### config.mk
export PLATFORM = asap7
export DESIGN_NAME = lfsr_config_master
export DESIGN_NICKNAME = d
export VERILOG_FILES = /design/src/rtl/lfsr_config_master.sv
export SDC_FILE = /design/constraint.sdc
export NUM_CORES = 1
export LEC_CHECK = 0
export BUFFER_PORTS_ARGS = -buffer_cell BUFx3_ASAP7_75t_R
export CAP_MARGIN = 20
export CORE_ASPECT_RATIO = 1.2
export CORE_MARGIN = 1
export CORE_UTILIZATION = 43
export CORNER = BC
export CTS_CLUSTER_SIZE = 16
export DETAILED_ROUTE_END_ITERATION = 8
export PLACE_DENSITY = 0.68
export SKIP_CTS_REPAIR_TIMING = 1
export SLEW_MARGIN = 40
export SYNTH_ARGS = -nofsm -noshare
export SYNTH_HDL_FRONTEND = slang
export SYNTH_SLANG_ARGS = --single-unit
### constraint.sdc
# times in ps, capacitances in fF
create_clock -name clk_i -period 227 [get_ports clk_i]
set_input_delay 45.4 -clock clk_i [delete_from_list [all_inputs] [get_ports clk_i]]
set_output_delay 45.4 -clock clk_i [all_outputs]
set_load 1 [all_outputs]
### src/rtl/lfsr_config_master.sv
// lfsr_config_master
// Initiator side of the LFSR configuration handshake. On start it writes the
// captured seed and then the stop value into the LFSR, waits for the done
// echo after each write, reads both registers back, and retries the whole
// sequence on a timeout or a readback mismatch.
module lfsr_config_master #(
    parameter int MAX_PIXEL_BITS = 8,
    parameter int TIMEOUT_CYCLES = 8,
    parameter int MAX_RETRIES    = 2
) (
    input  logic                             clk_i,
    input  logic                             nreset_i,
    input  logic                             start_i,
    input  logic [MAX_PIXEL_BITS-1:0]        seed_i,
    input  logic [MAX_PIXEL_BITS-1:0]        stop_i,
    output logic                             config_o,
    output logic                             config_rdy_o,
    output logic [MAX_PIXEL_BITS-1:0]        config_data_o,
    input  logic                             config_done_i,
    input  logic [MAX_PIXEL_BITS-1:0]        config_rdata_i,
    output logic                             busy_o,
    output logic                             done_o,
    output logic                             error_o,
    output logic [$clog2(MAX_RETRIES+1)-1:0] retries_o
);

    localparam int RW = $clog2(MAX_RETRIES + 1);
    localparam int CW = $clog2(TIMEOUT_CYCLES);
    localparam logic [RW-1:0] RETRY_LIMIT  = RW'(MAX_RETRIES);
    localparam logic [CW-1:0] TIMEOUT_LAST = CW'(TIMEOUT_CYCLES - 1);

    typedef enum logic [3:0] {
        S_IDLE,
        S_WR_SEED,
        S_WAIT_SEED,
        S_WR_STOP,
        S_WAIT_STOP,
        S_VFY_SEED,
        S_VFY_STOP,
        S_DONE,
        S_ERROR
    } state_t;

    state_t                    state;
    state_t                    state_next;
    logic [MAX_PIXEL_BITS-1:0] seed_q;
    logic [MAX_PIXEL_BITS-1:0] stop_q;
    logic [CW-1:0]             tmo_cnt;
    logic                      accept;
    logic                      fail;
    logic                      in_wait;

    assign in_wait = (state == S_WAIT_SEED) || (state == S_WAIT_STOP);

    // State register; a low nreset_i at an edge aborts any sequence in flight.
    always_ff @(posedge clk_i) begin
        // NOTE: sequential state uses non-blocking assignments so every
        // register samples the pre-edge values regardless of block ordering.
        if (!nreset_i) begin
            state <= S_IDLE;
        end else begin
            state <= state_next;
        end
    end

    // Next-state decode and Moore outputs, including the retry/error decision.
    always_comb begin
        // NOTE: every signal gets a default before the case so no path leaves
        // one unassigned, which would otherwise infer a latch.
        state_next    = state;
        accept        = 1'b0;
        fail          = 1'b0;
        config_o      = 1'b0;
        config_rdy_o  = 1'b0;
        config_data_o = '0;
        busy_o        = 1'b1;
        done_o        = 1'b0;

        case (state)
            S_IDLE, S_ERROR: begin
                busy_o = 1'b0;
                if (start_i) begin
                    accept     = 1'b1;
                    state_next = S_WR_SEED;
                end
            end
            S_WR_SEED: begin
                config_rdy_o  = 1'b1;
                config_data_o = seed_q;
                state_next    = S_WAIT_SEED;
            end
            S_WAIT_SEED: begin
                config_data_o = seed_q;
                if (config_done_i)              state_next = S_WR_STOP;
                else if (tmo_cnt == TIMEOUT_LAST) fail     = 1'b1;
            end
            S_WR_STOP: begin
                config_o      = 1'b1;
                config_rdy_o  = 1'b1;
                config_data_o = stop_q;
                state_next    = S_WAIT_STOP;
            end
            S_WAIT_STOP: begin
                config_o      = 1'b1;
                config_data_o = stop_q;
                if (config_done_i)              state_next = S_VFY_SEED;
                else if (tmo_cnt == TIMEOUT_LAST) fail     = 1'b1;
            end
            S_VFY_SEED: begin
                if (config_rdata_i == seed_q) state_next = S_VFY_STOP;
                else                          fail       = 1'b1;
            end
            S_VFY_STOP: begin
                config_o = 1'b1;
                if (config_rdata_i == stop_q) state_next = S_DONE;
                else                          fail       = 1'b1;
            end
            S_DONE: begin
                done_o     = 1'b1;
                state_next = S_IDLE;
            end
            default: state_next = S_IDLE;
        endcase

        // A failed attempt restarts from the seed write until retries run out.
        if (fail) begin
            state_next = (retries_o < RETRY_LIMIT) ? S_WR_SEED : S_ERROR;
        end
    end

    // Captured operands, retry/error bookkeeping and the WAIT-state timeout.
    always_ff @(posedge clk_i) begin
        if (!nreset_i) begin
            seed_q    <= '0;
            stop_q    <= '0;
            error_o   <= 1'b0;
            retries_o <= '0;
            tmo_cnt   <= '0;
        end else begin
            if (accept) begin
                seed_q    <= seed_i;
                stop_q    <= stop_i;
                error_o   <= 1'b0;
                retries_o <= '0;
            end else if (fail) begin
                if (retries_o < RETRY_LIMIT) retries_o <= retries_o + RW'(1);
                else                         error_o   <= 1'b1;
            end

            // Counts only while staying in a WAIT state, so it is zero on entry.
            if (in_wait && (state_next == state)) tmo_cnt <= tmo_cnt + CW'(1);
            else                                  tmo_cnt <= '0;
        end
    end

endmodule

; Yosys cells after proc, flatten, opt, wreduce, memory -nomap -nowiden
; Cells that the tools add are included.
[totals]
reg_bits = 26
out_inout_bits = 15
wordCells = 56
[op_classes]
n_addsub = 2
magnitude_cmp = 1
eq_ne = 12
mux = 20
bitwise_logic = 2
reduce_logical = 13
[op_table]
columns = op, n
row1 = two-way mux 4 bit, 7
row2 = case mux 4 bit (7 select lines), 1
row3 = equality test 4 x 3 -> 1 bit (second input constant), 4
row4 = equality test 8 bit, 2
row5 = case mux 8 bit (2 select lines), 1
row6 = OR reduction 2 bit, 6
row7 = two-way mux 1 bit, 10
row8 = equality test 4 x 2 -> 1 bit (second input constant), 2
row9 = AND reduction 2 bit, 3
row10 = equality test 4 x 1 -> 1 bit (second input constant), 1
row11 = equality test 4 bit, 1
row12 = equality test 4 bit (second input constant), 1
row13 = zero test 4 bit, 1
row14 = adder 3 x 1 -> 3 bit (second input constant), 1
row15 = equality test 3 bit (second input constant), 1
row16 = case mux 1 bit (3 select lines), 1
row17 = OR reduction 3 bit, 1
row18 = adder 2 x 1 -> 2 bit (second input constant), 1
row19 = < comparator 2 bit (second input constant), 1
row20 = NOT 1 bit, 2
row21 = logical AND 1 bit, 1
row22 = logical OR 1 bit, 1

; Depth between registers and ports, before layout
; Gate-level depths: netlist of run 1.
[logic_depth]
ltp_word = 8
mapped_depth = 8

; Worst setup path before layout of run 1
; Ideal clock, no wire load.
[synth_timing]
path_kind = reg-to-reg
start = register stop_q[4]
end = register state[0]
setup_ps = 15.0
arrival_ps = 178.7
required_ps = 212.0
slack_ps = 33.2
path_stages_with_launch = 8
path_buffers = 1
synth_period_minus_slack_ps = 193.8
cell_sequence = DFFHQNx1 -> XNOR2x2 -> OR4x1 -> OAI21x1 -> AND3x2 -> BUFx6f -> AND3x1 -> OA21x2
[synth_via]
elab_chain_cells = 4
word_cells_on_any_way = 6
classes_between = eq/ne: 1 / mux: 5
[synth_rtl]
columns = item, line_no
row1 = from (decl), 47  ; logic [MAX_PIXEL_BITS-1:0] stop_q;
row2 = from (signal assigned), 142  ; stop_q <= stop_i;
row3 = equality test 8 bit *, 115  ; if (config_rdata_i == stop_q) state_next = S_DONE;
row4 = two-way mux 4 bit / two-way mux 1 bit (equally long branches), 115
row5 = case mux 4 bit (7 select lines) / case mux 1 bit (3 select lines) (equally long branches), 79  ; case (state)
row6 = two-way mux 4 bit *, 126  ; if (fail) begin
row7 = to (signal assigned), 62  ; state <= state_next;
row8 = to (decl), 44  ; state_t state;
; Every way passes the cells marked *; elsewhere a longest branch is shown, timed or not.
; A chain may end at the register's enable or synchronous reset.

; Worst setup path after layout of run 1
[layout_timing]
start = register state[1]
end = output config_o
[layout_via]
elab_chain_cells = 3
word_cells_on_any_way = 5
classes_between = eq/ne: 3 / mux: 1 / reduce/logical: 1
[layout_rtl]
columns = item, line_no
row1 = equality test 4 x 3 -> 1 bit / equality test 4 x 2 -> 1 bit (equally long branches), 79
row2 = OR reduction 3 bit (no source line) *, -
row3 = two-way mux 1 bit *, 79
row4 = to (decl), 16  ; output logic config_o,
; Marks and branches as above.

==> reports/metrics.yaml, run 1 <==
post_drt_via_cell_ratio: 6.00
drt-initial-drc-count: 17
numPortBuffers: 42
cts-root-buf: "BUFx2"
grt_start_max_net_pins: 34
synth_top_area_share_pct: 35.8
utilization_pct: 55.5
yosysUniqueCellTypes: 27
peakVddDrop_mv: 4.34
insertedDiodeCount: 0
totalWireLength_um: 435
vias: 1506
grt_pass1_wl_um: 701
clock_sinks: 26
track_usage_pct: 6.89
finalWeightedCongestion: 0.507
hold_viol: 0
design_area_um2: 26.7
dieArea_um2: 81.4
drive_gt1_share_pct: 52.8
cts_buffers: 3
synth_area_leader_cell: "DFFHQNx1"
critPathLaunchType: "register"
synth_seq_cells: 26
syn-num-nets: 180
maxSlewHeadroom_pct: 82.6
row_count: 28
grt_pass1_vias: 1556
fmax_ghz: 4.20
htree_levels: 1
holdWs_ps: 24.6
rsz0062_at_grt: "yes"
synthCells: 152
hold_path.class: "input pin to register"
power_w: 0.000526
async_flop_share_pct: 0
drt-wirelength-per-cell_um: 1.73
coreArea_um2: 48.2
avgSynthCellArea_um2: 0.139
insertion_delay_ps: 37
grt_overflow_total: 0
area.growth.synth_to_final_pct: 26.2
violations: "negative setup slack"
die_x_um: 8.41
start_util_pct: 43.9
tightest_slew_ps: 55.7
fin_skew_ps: 3.27
ys_seq_area_share_pct: 35.8
worstPathArrival_ps: 193
place_hpwl_um: 337
cp-end-kind: "primary output"
p_leak_nw: 17.8
netlist_top_cells_area: "DFFHQNx1, XNOR2x2, OA211x2"
synthesis.area_um2: 21.2
clockBufferDepth: 2
nNetsFinal: 225
cp.required_ps: 182
fillers: 263
maxCapViolCount: 0
cp_max_fo: 6
cellPowerDensity_nw_per_um2: 19700
synthFlopType: "DFFHQNx1"
ant_nets: 0
drc: 0
setup_viol: 9
period_minus_slack_ps: 238
place_area_um2: 25.9
io_pins: 43
pre_cts_slack_ps: 8.81
tritoncts: "done"
yosysWarningCount: 1
layout_setup_ws_ps: -11.3
first_pass_iters: 3
slew_viol_final: 0
timing_worst_setup_path_type: "register to primary output"
post-route-period-util_pct: 105
outcome: "finished, violations left"
clkTransAtPathRegs_ps: 32
die_y_um: 9.69
==> layout make-up <==
cell class	count	area, µm²	area share (%)
inverter	9	0.423	1.58
tap	56	1.63	6.11
sequential	26	7.61	28.5
clock buffer	3	0.219	0.818
timing repair buffer	50	4.49	16.8
multi-input combinational	107	12.3	46.2
==> where the power goes <==
part	leakage (nW)	internal [W]	switching [W]
Combinational	13.3	0.000124	0.0000917
Sequential	4.30	0.000208	0.0000324
Clock	0.130	0.0000183	0.0000519
Total	17.8	0.000350	0.000176
==> placed cells by master, fill, tap and decap left out <==
master    synthesis  layout
BUFx3             1      48
NOR2x1            4       4
OA211x2          17      17
INVx2             0       2
MAJx2             1       1
XOR2x1            1       1
NAND2x2           0       2
XNOR2x2          14      14
BUFx6f            3       2
OR3x1             4       4
AND2x2            4       4
NOR3x1            1       1
AO22x1            1       1
DFFHQNx2          0       2
AO21x1            1       1
OR5x1             1       1
NAND2x1          21      19
OAI21x1           4       4
OAI22x1           9       9
AND3x1            7       7
INVx1             9       7
NAND3x1           1       1
AO32x1            1       1
AND3x2            2       2
OR4x1             4       4
OA21x2            4       4
XOR2x2            2       2
DFFHQNx1         26      24
AND4x1            3       3
BUFx2             6       3
==> Yosys cell counts (2+ instances only) <==
library cell	n
AND2x2	4
AND3x1	7
AND3x2	2
AND4x1	3
BUFx2	6
BUFx6f	3
DFFHQNx1	26
INVx1	9
NAND2x1	21
NOR2x1	4
OA211x2	17
OA21x2	4
OAI21x1	4
OAI22x1	9
OR3x1	4
OR4x1	4
XNOR2x2	14
XOR2x2	2
==> stage by stage <==
stage / TNS (ps) / instances
after global placement: 0 / 244
after CTS: -279 / 247
final: -79.4 / 251
after detailed placement: 0 / 244
after global routing: -143 / 251
after floorplan: 0 / 152
==> critical path, cell delays in order, from the launching register on <==
cell and delay (ps):
DFFHQNx2 56, BUFx3 19, BUFx3 14, NOR2x1 10, AND3x1 24, AO21x1 17, BUFx3 14
==> registers in the layout, indices dropped and copies added (netlist names) <==
name       count
stop_q         8
tmo_cnt        3
error_o        1
state          4
seed_q         8
retries_o      2
==> routing by layer <==
layer | routed length (µm) | vias up | track usage (%)
M1 | - | 620 | -
M2 | 148 | 785 | 13.2
M3 | 225 | 78 | 14.7
M4 | 42 | 23 | 3.13
M5 | 19 | 0 | 2.41
M6 | 0 | 0 | 0
M7 | 0 | - | 0
==> path summary, 6_finish.rpt <==
path | depth (start not counted) | to | startpoint | slack [ps]
worst max register to register | 8 | state[0]$_SDFF_PN0_ | state[1]$_SDFF_PN0_ | 8
worst max-delay path | 6 | config_o | state[1]$_SDFF_PN0_ | -11
worst min register to register | 2 | error_o$_SDFFE_PP0P_ | error_o$_SDFFE_PP0P_ | 49
worst min-delay path | 2 | stop_q[2]$_SDFFE_PN0P_ | stop_i[2] | 25
==> kinds of logic (layout without fill, tap and decap cells) <==
kind of cell / Yosys count / after routing / synth area share (%)
AOI/OAI and AO/OA: 37 / 37 / 21.3
buffers and inverters: 19 / 62 / 6.40
DFF: 26 / 26 / 35.8
and+or+nand+nor: 52 / 52 / 22.9
adders and majority gates: 1 / 1 / 0.620
xor gates and xnor gates: 17 / 17 / 12.9
No activity file was read; power rests on OpenSTA's default activity.
==> inputs of run 2 (changes only) <==
ABC_AREA = 1   (was unset)
CTS_CLUSTER_DIAMETER = 50   (was unset)
PLACE_DENSITY = 0.66   (was 0.68)
==> reports/metrics.yaml, run 2 <==
outcome: "finished, violations left"  # unchanged
violations: "negative setup slack"  # unchanged
syn-num-nets: 237  # was 180
track_usage_pct: 6.53  # was 6.89%
final_common_cell: "BUFx3"  # unchanged
synth_seq_cells: 26  # unchanged
cts-root-buf: "BUFx2"  # unchanged
clock_sinks: 26  # unchanged
insertedDiodeCount: 0  # unchanged
cp_slowest_cell: "DFFHQNx2"  # unchanged
fmax_ghz: 4.20  # about the same
synthesis.area_um2: 26.2  # was 21.2 µm²
htree_levels: 1  # unchanged
netlist_top_cells_area: "DFFHQNx1, OA21x2, XOR2x2"  # was DFFHQNx1, XNOR2x2, OA211x2
drt-initial-drc-count: 21  # was 17
place_hpwl_um: 385  # was 337 µm
p_comb_share_pct: 47.9  # was 40.9%
clockBufferDepth: 2  # unchanged
synth_top_area_share_pct: 28.9  # was 35.8%
die_x_um: 9.13  # was 8.41 µm
cp_max_fo: 9  # was 6
seqPwrFrac_pct: 39.6  # was 45.8%
synth_xor_area_share_pct: 15.9  # was 12.9%
hold_path.class: "input pin to register"  # unchanged
utilization_pct: 56.3  # was 55.5%
dieArea_um2: 96.4  # was 81.4 µm²
grt_pass1_wl_um: 818  # was 701 µm
die_y_um: 10.6  # was 9.69 µm
maxSlewHeadroom_pct: 70.5  # was 82.6%
clkPwrFrac_pct: 12.6  # was 13.3%
period_minus_slack_ps: 238  # about the same
peakVddDrop_mv: 3.07  # was 4.34 mV
drt-wirelength-per-cell_um: 1.65  # was 1.73 µm
drive_gt1_share_pct: 55.3  # was 52.8%
synth_area_leader_cell: "DFFHQNx1"  # unchanged
hold_viol: 0  # unchanged
synthFlopType: "DFFHQNx1"  # unchanged
post_drt_via_cell_ratio: 5.95  # was 6.00
synth_fa_ha_area_share_pct: 0  # was 0.620%
finalWeightedCongestion: 0.527  # was 0.507
synth_comb_area_leader: "simple AND/OR/NAND/NOR gates"  # unchanged
power.switching_w: 0.000193  # was 0.000176 W
insertion_delay_ps: 37  # about the same
ys_seq_area_share_pct: 28.9  # was 35.8%
cp.required_ps: 182  # about the same
setup_viol: 9  # unchanged
internal_power_w: 0.000363  # was 0.000350 W
design_area_um2: 33.3  # was 26.7 µm²
critPathTopFamily: "flip-flops"  # unchanged
vias: 1939  # was 1,506
ant_nets: 0  # unchanged
layout_setup_ws_ps: -10.9  # was -11.3 ps
pre_cts_slack_ps: 12.4  # was 8.81 ps
grt_overflow_total: 0  # unchanged
totalWireLength_um: 537  # was 435 µm
tightest_slew_ps: 94.4  # was 55.7 ps
yosysUniqueCellTypes: 26  # was 27
timing_worst_setup_path_type: "register to primary output"  # unchanged
fin_skew_ps: 3.54  # was 3.27 ps
coreArea_um2: 59.2  # was 48.2 µm²
swShare_pct: 34.7  # was 33.4%
slew_viol_final: 0  # unchanged
cp-end-kind: "primary output"  # unchanged
synth_compound_area_share_pct: 23.2  # was 21.3%
place_area_um2: 31.5  # was 25.9 µm²
synthCells: 209  # was 152
avgSynthCellArea_um2: 0.126  # was 0.139 µm²
slowest_delay_ps: 55  # was 56 ps
numPortBuffers: 42  # unchanged
tritoncts: "done"  # unchanged
io_pins: 43  # unchanged
yosys.cell_count.top_type: "OA21x2"  # was DFFHQNx1
drc: 0  # unchanged
yosysWarningCount: 1  # unchanged
row_count: 31  # was 28
nNetsFinal: 294  # was 225
grt_pass1_vias: 1904  # was 1,556
crit_chain: "AND2x2 -> INVx1 -> AND3x4 -> AO32x1 -> BUFx3"  # was BUFx3 -> BUFx3 -> NOR2x1 -> AND3x1 -> AO21x1 -> BUFx3
clkTransAtPathRegs_ps: 31  # was 32 ps
cp_num_buf_inv: 2  # was 3
start_util_pct: 44.3  # was 43.9%
fillers: 351  # was 263
synth_common_cells: "OA21x2, INVx1, DFFHQNx1"  # was DFFHQNx1, NAND2x1, OA211x2
cellPowerDensity_nw_per_um2: 16700  # was 19,700 nW/µm²
p_leak_nw: 23.1  # was 17.8 nW
worstPathArrival_ps: 193  # about the same
area.growth.synth_to_final_pct: 27.1  # was 26.2%
first_pass_iters: 2  # was 3
post-route-period-util_pct: 105  # about the same
rsz0062_at_grt: "yes"  # unchanged
grt_start_max_net_pins: 23  # was 34
maxCapViolCount: 0  # unchanged
critPathLaunchType: "register"  # unchanged
cts_buffers: 3  # unchanged
final_cell_mix: "BUFx3, OA21x2, INVx1"  # was BUFx3, DFFHQNx1, NAND2x1
yosys.area_share.simple_pct: 24.0  # was 22.9%
largestRegisters: "seed_q (8), stop_q (8), state (4)"  # unchanged
async_flop_share_pct: 0  # unchanged
==> run 2: cell families after synthesis <==
group,count (synthesis)
and+or+nand+nor,60
AOI/OAI and AO/OA,57
buffers and inverters,40
xor gates and xnor gates,26
DFF,26
==> run 2: final cells by class <==
| type | instances | area, µm² | area share, % |
|---|---|---|---|
| tap | 62 | 1.81 | 5.42 |
| clock buffer | 3 | 0.219 | 0.656 |
| inverter | 34 | 1.68 | 5.03 |
| timing repair buffer | 57 | 5.04 | 15.1 |
| multi-input combinational | 144 | 17.0 | 50.9 |
| sequential | 26 | 7.64 | 22.9 |
==> run 2: path summary, 6_finish.rpt <==
check / start / to / slack, ps / depth (start not counted)
worst min register to register: error_o$_SDFFE_PP0P_ / error_o$_SDFFE_PP0P_ / 38 / 1
worst max-delay path: state[1]$_SDFF_PN0_ / config_data_o[5] / -11 / 5
worst min-delay path: seed_i[5] / seed_q[5]$_SDFFE_PN0P_ / 29 / 3
worst max register to register: state[2]$_SDFF_PN0_ / tmo_cnt[0]$_SDFF_PN0_ / 10 / 11
==> run 2: layer usage <==
| metal | track usage [%] | wire length, µm | up-vias |
|---|---|---|---|
| M2 | 13.9 | 210 | 1010 |
| M4 | 1.78 | 41 | 28 |
| M7 | 0 | 0 | - |
| M1 | - | - | 792 |
| M6 | 0 | 0 | 0 |
| M3 | 13.5 | 260 | 109 |
| M5 | 2.44 | 23 | 0 |
==> run 2: power groups by stage <==
stage	registers, W	clock network (W)	logic, W
after floorplan	0.000227	0	0.000194
after global placement	0.000229	0	0.000241
after detailed placement	0.000229	0	0.000240
after CTS	0.000222	0.0000700	0.000241
after global routing	0.000222	0.0000764	0.000275
final	0.000220	0.0000699	0.000266
==> run 2: worst reg2reg max path, stage by stage, from the launching register on <==
cell and delay [ps]:
DFFHQNx2 53, BUFx3 21, NOR2x2 12, BUFx3 16, NAND2x2 9, AOI21x1 15
INVx2 9, NAND2x2 15, OAI21x1 15, NAND3x1 20, NAND2x2 13, NOR3x1 12
==> run 2: stage by stage <==
| step | power [W] | std cells | hold slack [ps] | TNS [ps] |
|---|---|---|---|---|
| after detailed placement | 0.000470 | 309 | 36.5 | 0 |
| after floorplan | 0.000421 | 209 | 35.2 | 0 |
| after CTS | 0.000534 | 312 | 29.3 | -280 |
| after global routing | 0.000573 | 326 | 27.5 | -133 |
| final | 0.000556 | 326 | 29.4 | -83.6 |
| after global placement | 0.000470 | 309 | 36.5 | 0 |
